### src/rtl/truth_table_sweeper_if.sv
// Stimulus/response bundle between the truth-table sweeper and its controller.
// The controller (master) starts sweeps and supplies f_in; the sweeper (slave) drives vectors and results.
interface truth_table_sweeper_if #(
    parameter int N_IN = 5
);
    logic                  start;
    logic [2**N_IN-1:0]    expected;
    logic                  f_in;
    logic [N_IN-1:0]       vec;
    logic                  busy;
    logic                  done;
    logic [2**N_IN-1:0]    tt;
    logic                  pass;
    logic [N_IN:0]         mismatch_cnt;
    logic [N_IN-1:0]       first_fail;

    modport master (
        output start, expected, f_in,
        input  vec, busy, done, tt, pass, mismatch_cnt, first_fail
    );

    modport slave (
        input  start, expected, f_in,
        output vec, busy, done, tt, pass, mismatch_cnt, first_fail
    );
endinterface

### src/rtl/truth_table_sweeper.sv
// Exhaustive truth-table sweeper: walks every input vector in ascending order, holds it SETTLE
// cycles, samples f_in, and compares the captured table against an expected table latched at start.
module truth_table_sweeper #(
    parameter int N_IN   = 5,
    parameter int SETTLE = 2
) (
    input  logic                  clk,
    input  logic                  rst_n,
    truth_table_sweeper_if.slave  bus
);
    localparam int                DEPTH     = 2**N_IN;
    localparam logic [N_IN-1:0]   VEC_LAST  = '1;
    localparam logic [3:0]        HOLD_LAST = 4'(SETTLE - 1);

    typedef enum logic [1:0] {IDLE, DRIVE, SAMPLE, DONE} state_t;

    state_t             state;
    logic [3:0]         hold;
    logic [DEPTH-1:0]   exp_q;
    logic [N_IN-1:0]    vec_q;
    logic               busy_q;
    logic               done_q;
    logic [DEPTH-1:0]   tt_q;
    logic               pass_q;
    logic [N_IN:0]      mismatch_q;
    logic [N_IN-1:0]    first_fail_q;

    logic               bit_miss;
    assign bit_miss = (bus.f_in != exp_q[vec_q]);

    // NOTE: all state below is updated with <= so every branch reads pre-edge values;
    // the table registers are plain flops and take part in reset like any other state.
    always_ff @(posedge clk) begin
        if (!rst_n) begin
            state        <= IDLE;
            hold         <= '0;
            exp_q        <= '0;
            vec_q        <= '0;
            busy_q       <= 1'b0;
            done_q       <= 1'b0;
            tt_q         <= '0;
            pass_q       <= 1'b0;
            mismatch_q   <= '0;
            first_fail_q <= '0;
        end else begin
            case (state)
                IDLE, DONE: begin
                    if (bus.start) begin
                        exp_q        <= bus.expected;
                        tt_q         <= '0;
                        mismatch_q   <= '0;
                        first_fail_q <= '0;
                        vec_q        <= '0;
                        hold         <= '0;
                        busy_q       <= 1'b1;
                        done_q       <= 1'b0;
                        pass_q       <= 1'b0;
                        state        <= DRIVE;
                    end
                end

                DRIVE: begin
                    hold <= hold + 4'd1;
                    if (hold == HOLD_LAST) state <= SAMPLE;
                end

                SAMPLE: begin
                    tt_q[vec_q] <= bus.f_in;
                    if (bit_miss) begin
                        mismatch_q <= mismatch_q + (N_IN+1)'(1);
                        if (mismatch_q == '0) first_fail_q <= vec_q;
                    end
                    if (vec_q == VEC_LAST) begin
                        // pass must include this last sample, so it is formed from next-count terms.
                        pass_q <= (mismatch_q == '0) && !bit_miss;
                        busy_q <= 1'b0;
                        done_q <= 1'b1;
                        state  <= DONE;
                    end else begin
                        vec_q <= vec_q + N_IN'(1);
                        hold  <= '0;
                        state <= DRIVE;
                    end
                end

                default: state <= IDLE;
            endcase
        end
    end

    assign bus.vec          = vec_q;
    assign bus.busy         = busy_q;
    assign bus.done         = done_q;
    assign bus.tt           = tt_q;
    assign bus.pass         = pass_q;
    assign bus.mismatch_cnt = mismatch_q;
    assign bus.first_fail   = first_fail_q;
endmodule
### src/flat_wrapper.sv
// flat-port wrapper written by rule: the top's interface ports become plain ports
module truth_table_sweeper_flat 
#(
    parameter int N_IN   = 5,
    parameter int SETTLE = 2
)
  (clk, rst_n, bus_start, bus_expected, bus_f_in, bus_vec, bus_busy, bus_done, bus_tt, bus_pass, bus_mismatch_cnt, bus_first_fail);
  truth_table_sweeper_if #(.N_IN(N_IN)) bus_i ();
  input  logic clk;
  input  logic rst_n;
  input wire logic [$bits(bus_i.start)-1:0] bus_start;
  input wire logic [$bits(bus_i.expected)-1:0] bus_expected;
  input wire logic [$bits(bus_i.f_in)-1:0] bus_f_in;
  output wire logic [$bits(bus_i.vec)-1:0] bus_vec;
  output wire logic [$bits(bus_i.busy)-1:0] bus_busy;
  output wire logic [$bits(bus_i.done)-1:0] bus_done;
  output wire logic [$bits(bus_i.tt)-1:0] bus_tt;
  output wire logic [$bits(bus_i.pass)-1:0] bus_pass;
  output wire logic [$bits(bus_i.mismatch_cnt)-1:0] bus_mismatch_cnt;
  output wire logic [$bits(bus_i.first_fail)-1:0] bus_first_fail;
  assign bus_i.start = bus_start;
  assign bus_i.expected = bus_expected;
  assign bus_i.f_in = bus_f_in;
  assign bus_vec = bus_i.vec;
  assign bus_busy = bus_i.busy;
  assign bus_done = bus_i.done;
  assign bus_tt = bus_i.tt;
  assign bus_pass = bus_i.pass;
  assign bus_mismatch_cnt = bus_i.mismatch_cnt;
  assign bus_first_fail = bus_i.first_fail;
  truth_table_sweeper #(.N_IN(N_IN), .SETTLE(SETTLE)) u_core (.clk(clk), .rst_n(rst_n), .bus(bus_i));
endmodule
### config.mk
export PLATFORM = asap7
export DESIGN_NAME = truth_table_sweeper_flat
export DESIGN_NICKNAME = d
export VERILOG_FILES = /design/src/rtl/truth_table_sweeper_if.sv /design/src/rtl/truth_table_sweeper.sv /design/src/flat_wrapper.sv
export SDC_FILE = /design/constraint.sdc
export NUM_CORES = 1
export LEC_CHECK = 0
export BUFFER_PORTS_ARGS = -buffer_cell BUFx2_ASAP7_75t_R
export CORE_MARGIN = 2
export CORE_UTILIZATION = 51
export CORNER = TC
export CTS_CLUSTER_SIZE = 28
export DETAILED_ROUTE_END_ITERATION = 10
export GPL_ROUTABILITY_DRIVEN = 0
export PLACE_DENSITY = 0.88
export SYNTH_ARGS = -nofsm -noshare
export SYNTH_HDL_FRONTEND = slang
export SYNTH_SLANG_ARGS = --single-unit
### constraint.sdc
# times in ps, capacitances in fF
create_clock -name clk -period 330 [get_ports clk]
set_input_delay 16.5 -clock clk [delete_from_list [all_inputs] [get_ports clk]]
set_output_delay 16.5 -clock clk [all_outputs]
set_load 1 [all_outputs]
After elaboration in Yosys (flattened, before gate mapping)
Index checks and enable logic that the tools add are counted.
Cells by class
  reductions and logical operators: 15
  equality and inequality tests: 12
  mux-type cells: 31
  add/sub/neg operators: 3
  magnitude comparators: 2
Operators by type and width (number)
  $pmux 32 s2: 1
  $bwmux 32: 1
  $mux 32: 1
  $mux 5: 4
  $pmux 5 s2: 2
  $mux 6: 2
  $pmux 4 s3: 1
  $pmux 6 s2: 1
  $reduce_and 3->1: 3
  $mux 4: 2
  $ne 2x1->1 const B: 4
  $reduce_and 2->1: 4
  $mux 1: 7
  $add 6x1->6 const B: 1
  $logic_not 6->1: 1
  $lt 5x6->1 const B: 1
  $mux 2: 3
  $pmux 1 s2: 3
  $pmux 2 s3: 1
  $add 5x1->5 const B: 1
  $bmux 1 s5: 1
  $demux 1 s5: 1
  $eq 5x5->1 const B: 1
  $ge 5x1->1 const B: 1
  other kinds (12): 15
Word-level totals
  input port bits: 36
  bits in registers: 89

Longest topological paths before layout
Gate-level depths: netlist of the first run.
  word-level depth: 7
  gate-level depth with buffers: 10

Worst setup path after synthesis of the first run
Ideal clock, no wire load.
  path kind: register -> register
  start point: register u_core.vec_q[3] (netlist: u_core.bus.vec[3])
  end point: register u_core.first_fail_q[1] (netlist: u_core.bus.first_fail[1])
  clock period less this slack: 377.8 ps
  buffers on the path: 2
  arrival: 372.0 ps
  library setup time: 5.8 ps
  cell stages (with the launch flop): 11
  required time: 324.2 ps
  setup slack: -47.8 ps
  path through: DFFHQNx1 > BUFx6f > AND3x2 > BUFx6f > OA211x2 > AO22x1 > OR5x1 > OR4x1 > AND3x2 > OA211x2 > AO21x2
On the way
  word-level cells in the longest chain between the ends: 5
Ends and longest elaborated chain
  start: declaration: line truth_table_sweeper.sv:20  | logic [N_IN-1:0] vec_q;
  start signal: assignment: line truth_table_sweeper.sv:80  | vec_q <= vec_q + N_IN'(1);
  $bmux 1 s5: line truth_table_sweeper.sv:29  | assign bit_miss = (bus.f_in != exp_q[vec_q]);
  $mux 1 (not written as such): line truth_table_sweeper.sv:29
  $ne 1x1->1: line truth_table_sweeper.sv:29
  $ne 2x1->1 (no line)
  $reduce_and 4->1 (no line)
  end signal: assignment: line truth_table_sweeper.sv:71  | if (mismatch_q == '0) first_fail_q <= vec_q;
  end: declaration: line truth_table_sweeper.sv:26  | logic [N_IN-1:0] first_fail_q;
No other way between the ends. The select of a mux whose other input is x is not followed.
A chain may end at the register's enable or synchronous reset.

Worst setup path after layout of the first run
  start point: register u_core.vec_q[1] (netlist: u_core.bus.vec[1])
  end point: register u_core.first_fail_q[0] (netlist: u_core.bus.first_fail[0])
Same word-level chain as after synthesis.

==> flow_summary.ini, run 1 <==
[place]
post-place-ws_ps = -35.2
place.detailed.hpwl_microns = 1080
io_buffers = 86

[final_layout]
signed_area_change_from_the_synthesized_netlist_to_the_final_layout_pct = 24.9
mostFrequentLayoutCell = BUFx2
drive_gt1_frac = 0.510
finish.net_count = 719
final_cell_mix = BUFx2 (152), DFFHQNx1 (89), INVx1 (68), OA211x2 (63), AND3x1 (51)
antenna-diode-count = 0

[critical_path]
required_ps = 392
crit_fanout = 31
rr_startpoint = u_core.bus.vec[1]
cp.arrival_ps = 432
r2r_end = u_core.bus.first_fail[0]
end_kind = flip-flop
worst-setup-path-type = flip-flop to flip-flop
depth_of_the_most_critical_reg_to_reg_path = 9
r2r_setup_slack_ps = -39
critPathLaunchType = flip-flop

[route]
drc_violation_count_after_routing = 0
detail_route.vias_per_cell = 7.05
wl_per_cell_microns = 1.95
routed_wirelength_microns = 1500
drt.antenna.violating_nets = 0
vias = 5426
dr.pass1.iters = 4
dr.first_iter.drc_count = 107

[yosys]
syn-instance-count = 519
synth.net_count = 555
number_of_storage_elements_in_the_synthesis_netlist = 89
synth.yosys.seq_area_share = 0.394
number_of_different_library_cells_in_the_post_synthesis_netlist = 30
synthesis_warnings = 1
netlist_area_sq_um = 65.8
syn-mean-instance-area_sq_um = 0.127

[global_route]
grt_overflow_total = 0
globalRoute.busiestLayer = M2
grt_util_m3 = 0.156
global_route.usage.total = 0.0761
m4_usage_in_global_routing = 0.0256
via_count_of_the_first_global_routing_pass = 4903
grt_max_degree = 69
m2_resource_use_gr = 0.165
grt_first_pass_wirelength_microns = 2360

[timing]
finalSetupViolations = 12
setup_total_negative_slack_ps = -387
timing.clock.skew_ps = 4.99
slew_headroom = 0.444
finalCritPeriodShare = 1.12
grt_setup_unrepaired = true
final_period_minus_worst_setup_slack_ps = 369
timing.fmax_mhz = 2710
setup_slack_ps = -39.4
max_slew.worst_pin.slew_ps = 178
maxSlewViolCount = 0
finalHoldViolations = 0

[clocking]
cts_htree_levels = 3
clk_pin_slew_worst_paths_ps = 28
maximum_count_of_clock_buffers_along_a_single_path = 2
cts.root.buffer_cell = BUFx4
cts_inserted_buffers = 9
worst_skew_pair.late_latency_ps = 66
cts_tree = done
cts_num_sinks = 89

[floorplan]
ioPinCount = 87
dieHeight_microns = 15.4
die_width_microns = 15.4
die_area_sq_um = 236
floorplan.initialDensity = 0.527
rows = 41
core_sq_um = 125

[run]
max_cap_violations = 0

[power_and_ir_drop]
power.leakage_nw = 81.4
power.density_mw_per_mm2 = 8960
irDropWorstVdd_mv = 6.11

[status]
status = finished, violations left
failed_checks = negative setup slack

[min_path]
hold_path.startpoint = bus_expected[5]
worstHoldEndpoint = u_core.exp_q[5]
whs_path_depth = 4
hp-class = input pin to flip-flop
[cell usage after synthesis, drive strengths merged]
cell type | instances | share of area
AND4 | 7 | 0.011
AO22 | 2 | 0.0040
OR4 | 3 | 0.0047
AOI211 | 23 | 0.061
AND2 | 15 | 0.020
INV | 70 | 0.047
NOR2 | 7 | 0.0093
OAI21 | 4 | 0.0071
XOR2 | 1 | 0.0024
AND3 | 53 | 0.071
OR5 | 1 | 0.0018
NAND2 | 42 | 0.056
XNOR2 | 4 | 0.0097
OA211 | 63 | 0.11
AO21 | 26 | 0.036
DFFHQN | 89 | 0.39
BUF | 44 | 0.053
AO32 | 4 | 0.0071
OR3 | 11 | 0.015
OAI22 | 2 | 0.0044
AND5 | 1 | 0.0018
AOI21 | 1 | 0.0018
OR2 | 3 | 0.0040
OA21 | 43 | 0.067
[worst max-delay path by stage]
| stage | endpoint | cells past startpoint | from | slack, ps |
|---|---|---|---|---|
| 2_1_floorplan | u_core.bus.first_fail[1] | 10 | u_core.bus.vec[3] | -40 |
| 3_3_place_gp | u_core.bus.first_fail[4] | 9 | u_core.bus.vec[1] | -30 |
| 3_5_place_dp | u_core.bus.first_fail[1] | 9 | u_core.bus.vec[1] | -35 |
| 4_1_cts | u_core.bus.mismatch_cnt[5] | 10 | u_core.bus.vec[1] | -36 |
| 5_1_grt | u_core.bus.first_fail[2] | 9 | u_core.bus.vec[1] | -47 |
| 6_report | u_core.bus.first_fail[0] | 9 | u_core.bus.vec[1] | -39 |
[kinds of logic after synthesis]
logic type / count (synthesis) / share of synthesized area
simple gates: 143 / 0.194
buf+inv: 114 / 0.100
compound gates: 168 / 0.300
xor+xnor: 5 / 0.0122
flops: 89 / 0.394
[timing repair]
| item | CTS | global route |
|---|---|---|
| endpoints found under the hold margin | 34 | 0 |
| setup buffers | 1 | 0 |
| resized for setup | 1 | 0 |
| endpoints found under the setup margin | 12 | 12 |
| hold buffers | 66 | 0 |
[flip-flops by register name (all words and copies together), names as in the netlist]
name,count
u_core.bus.first_fail,5
u_core.bus.mismatch_cnt,6
u_core.bus.done,1
u_core.bus.vec,5
u_core.exp_q,32
u_core.bus.tt,32
u_core.bus.pass,1
u_core.bus.busy,1
u_core.hold,4
u_core.state,2
[where the power goes]
part	internal, mW	switching [mW]	total [mW]
registers	0.344	0.0122	0.357
logic	0.0783	0.0768	0.155
clock network	0.109	0.116	0.225
total	0.532	0.205	0.736
[area by class of cell]
type,count,area (sq um)
sequential,89,26.0
clock inverter,3,0.321
tap,82,2.39
timing repair buffer,197,15.3
multi-input combinational,316,33.4
clock buffer,13,1.79
inverter,70,3.09
fill,591,42.7
[per-layer routing]
metal  vias up  wire length [microns]
M7           -                      0
M6           0                      0
M5           0                     50
M4          55                    154
M3         361                    734
M2        2880                    559
M1        2130                      -
[per-stage QoR]
stage / total power [mW] / hold slack (ps) / std cells / instance area [sq um] / utilization
after global routing: 0.755 / 7.89 / 770 / 82.2 / 0.658
after CTS: 0.735 / 9.51 / 770 / 82.2 / 0.658
after floorplan: 0.481 / 35.9 / 519 / 66.0 / -
after detailed placement: 0.509 / 52.5 / 687 / 75.1 / 0.601
after global placement: 0.507 / 52.2 / 687 / 75.1 / 0.601
final: 0.736 / 12.6 / 770 / 82.2 / 0.658
[worst max-delay path, stage by stage (launching register included)]
cell,delay (ps)
DFFHQNx1,58
BUFx10,33
NAND2x1,11
OA211x2,36
OA21x2,25
OR5x1,52
OR4x1,47
AND3x4,39
OA211x2,34
AO21x2,26
Note: power is estimated with default switching activity, not from simulation.
==> run 2, diff against run 1 <==
- CORE_ASPECT_RATIO: default -> 0.8
- SETUP_SLACK_MARGIN: default -> 15.0
==> flow_summary.ini, run 2 (same netlist as run 1, synthesis figures left out) <==
[critical_path]
cp.arrival_ps = 428
crit_fanout = 14
r2r_setup_slack_ps = -36
required_ps = 392
r2r_end = u_core.bus.first_fail[2]
critPathLaunchType = flip-flop
worst-setup-path-type = flip-flop to flip-flop
end_kind = flip-flop
rr_startpoint = u_core.bus.vec[1]
depth_of_the_most_critical_reg_to_reg_path = 9

[timing]
finalSetupViolations = 12
finalCritPeriodShare = 1.11
grt_setup_unrepaired = true
final_period_minus_worst_setup_slack_ps = 366
timing.clock.skew_ps = 4.17
max_slew.worst_pin.slew_ps = 136
finalHoldViolations = 0
slew_headroom = 0.575
setup_slack_ps = -35.7
maxSlewViolCount = 0
timing.fmax_mhz = 2730

[route]
detailroute.wirelength.m4_microns = 169
drc_violation_count_after_routing = 0
routedLengthm2_microns = 580
drt.antenna.violating_nets = 0
wl_per_cell_microns = 2.01
m3WireLength_microns = 728
vias = 5449
dr.first_iter.drc_count = 167
route.top_layer_used = M5
dr.pass1.iters = 4
detail_route.vias_per_cell = 7.17
routed_wirelength_microns = 1530

[global_route]
grt_first_pass_wirelength_microns = 2420
global_route.usage.total = 0.0772
grt_max_degree = 82
grt_overflow_total = 0
via_count_of_the_first_global_routing_pass = 4848

[clocking]
postcts_resize_cnt = 0
cts.root.buffer_cell = BUFx4
maximum_count_of_clock_buffers_along_a_single_path = 2
cts_tree = done
clk_pin_slew_worst_paths_ps = 27
cts_num_sinks = 89
cts_htree_levels = 3
cts_inserted_buffers = 9
worst_skew_pair.late_latency_ps = 66

[place]
place.detailed.hpwl_microns = 1090
dpl-instance-area_sq_um = 74.9
io_buffers = 86
placedCellCount = 678

[final_layout]
signed_area_change_from_the_synthesized_netlist_to_the_final_layout_pct = 24.3
finish.net_count = 717
area_occupied_by_registers_sq_um = 26.0
final_cell_mix = BUFx2 (151), DFFHQNx1 (89), INVx1 (68), OA211x2 (63), AND3x1 (51)
stdcell_area_sq_um = 81.8
drive_gt1_frac = 0.509
fillers = 599
final_cell_count_no_fill = 760
multiInputGateArea_sq_um = 33.4
mostFrequentLayoutCell = BUFx2
layout.core_utilization = 0.648
antenna-diode-count = 0

[status]
failed_checks = negative setup slack
status = finished, violations left

[min_path]
hold_path.startpoint = bus_expected[3]
worstHoldEndpoint = u_core.exp_q[3]
hp-class = input pin to flip-flop
whs_path_depth = 4

[floorplan]
floorplan.initialDensity = 0.521
rows = 37
die_width_microns = 16.7
die_area_sq_um = 236
dieHeight_microns = 14.2
ioPinCount = 87
core_sq_um = 126

[power_and_ir_drop]
irDropWorstVdd_mv = 3.36
power.density_mw_per_mm2 = 8970
power.leakage_nw = 81.1

[run]
max_cap_violations = 0
[run 2: cell count changes in the layout (fill, tap and decap cells not counted)]
cell,change
BUFx10,+2
BUFx3,-2
BUFx6f,+2
INVx5,-2
BUFx2,-1
BUFx24,-1
[run 2: cell type report]
| type | instances | area share |
|---|---|---|
| clock buffer | 15 | 0.0241 |
| clock inverter | 1 | 0.00143 |
| inverter | 70 | 0.0378 |
| multi-input combinational | 316 | 0.408 |
| sequential | 89 | 0.317 |
| tap | 74 | 0.0264 |
| timing repair buffer | 195 | 0.185 |
[run 2: timing repair]
| item | in CTS | in global routing |
|---|---|---|
| hold buffers | 65 | 0 |
| pin swaps | 1 | 1 |
| hold endpoints to repair | 33 | 0 |
| endpoints found under the setup margin | 12 | 12 |
| setup buffers | 1 | 0 |
[run 2: worst max path at each step]
stage | start | endpoint | depth (start not counted)
floorplan | u_core.bus.vec[3] | u_core.bus.first_fail[1] | 10
global placement | u_core.bus.vec[1] | u_core.bus.first_fail[4] | 9
detailed placement | u_core.bus.vec[1] | u_core.bus.first_fail[2] | 9
CTS | u_core.bus.vec[1] | u_core.bus.first_fail[2] | 9
global route | u_core.bus.vec[1] | u_core.bus.mismatch_cnt[1] | 10
finish | u_core.bus.vec[1] | u_core.bus.first_fail[2] | 9
[run 2: report_power, final]
group / leakage [nW] / internal (mW) / switching [mW] / total (mW)
logic: 58.7 / 0.0775 / 0.0767 / 0.154
registers: 19.7 / 0.345 / 0.0122 / 0.357
clock network: 2.73 / 0.113 / 0.110 / 0.222
[run 2: per-layer routing]
layer,vias up,track usage
M1,2126,-
M2,2884,0.170
M3,385,0.155
M4,54,0.0309
M5,0,0.0187
M6,0,0
M7,-,0
[run 2: critical path, stage by stage (launching register included)]
cell and delay, ps:
DFFHQNx1 64, BUFx6f 29, NAND2x1 10, OA211x2 36, OA21x2 24, OR5x1 52
OR4x1 49, AND3x4 37, OA211x2 34, AO21x2 26
[run 2: stage by stage]
| stage | hold slack [ps] | power (mW) | setup WS, ps | TNS (ps) |
|---|---|---|---|---|
| floorplan | 35.9 | 0.481 | -40.2 | -302 |
| global placement | 52.1 | 0.507 | -26.6 | -252 |
| detailed placement | 52.4 | 0.509 | -35.2 | -319 |
| CTS | 11.1 | 0.732 | -36.0 | -354 |
| global route | 10.2 | 0.751 | -42.4 | -446 |
| finish | 12.9 | 0.733 | -35.7 | -358 |
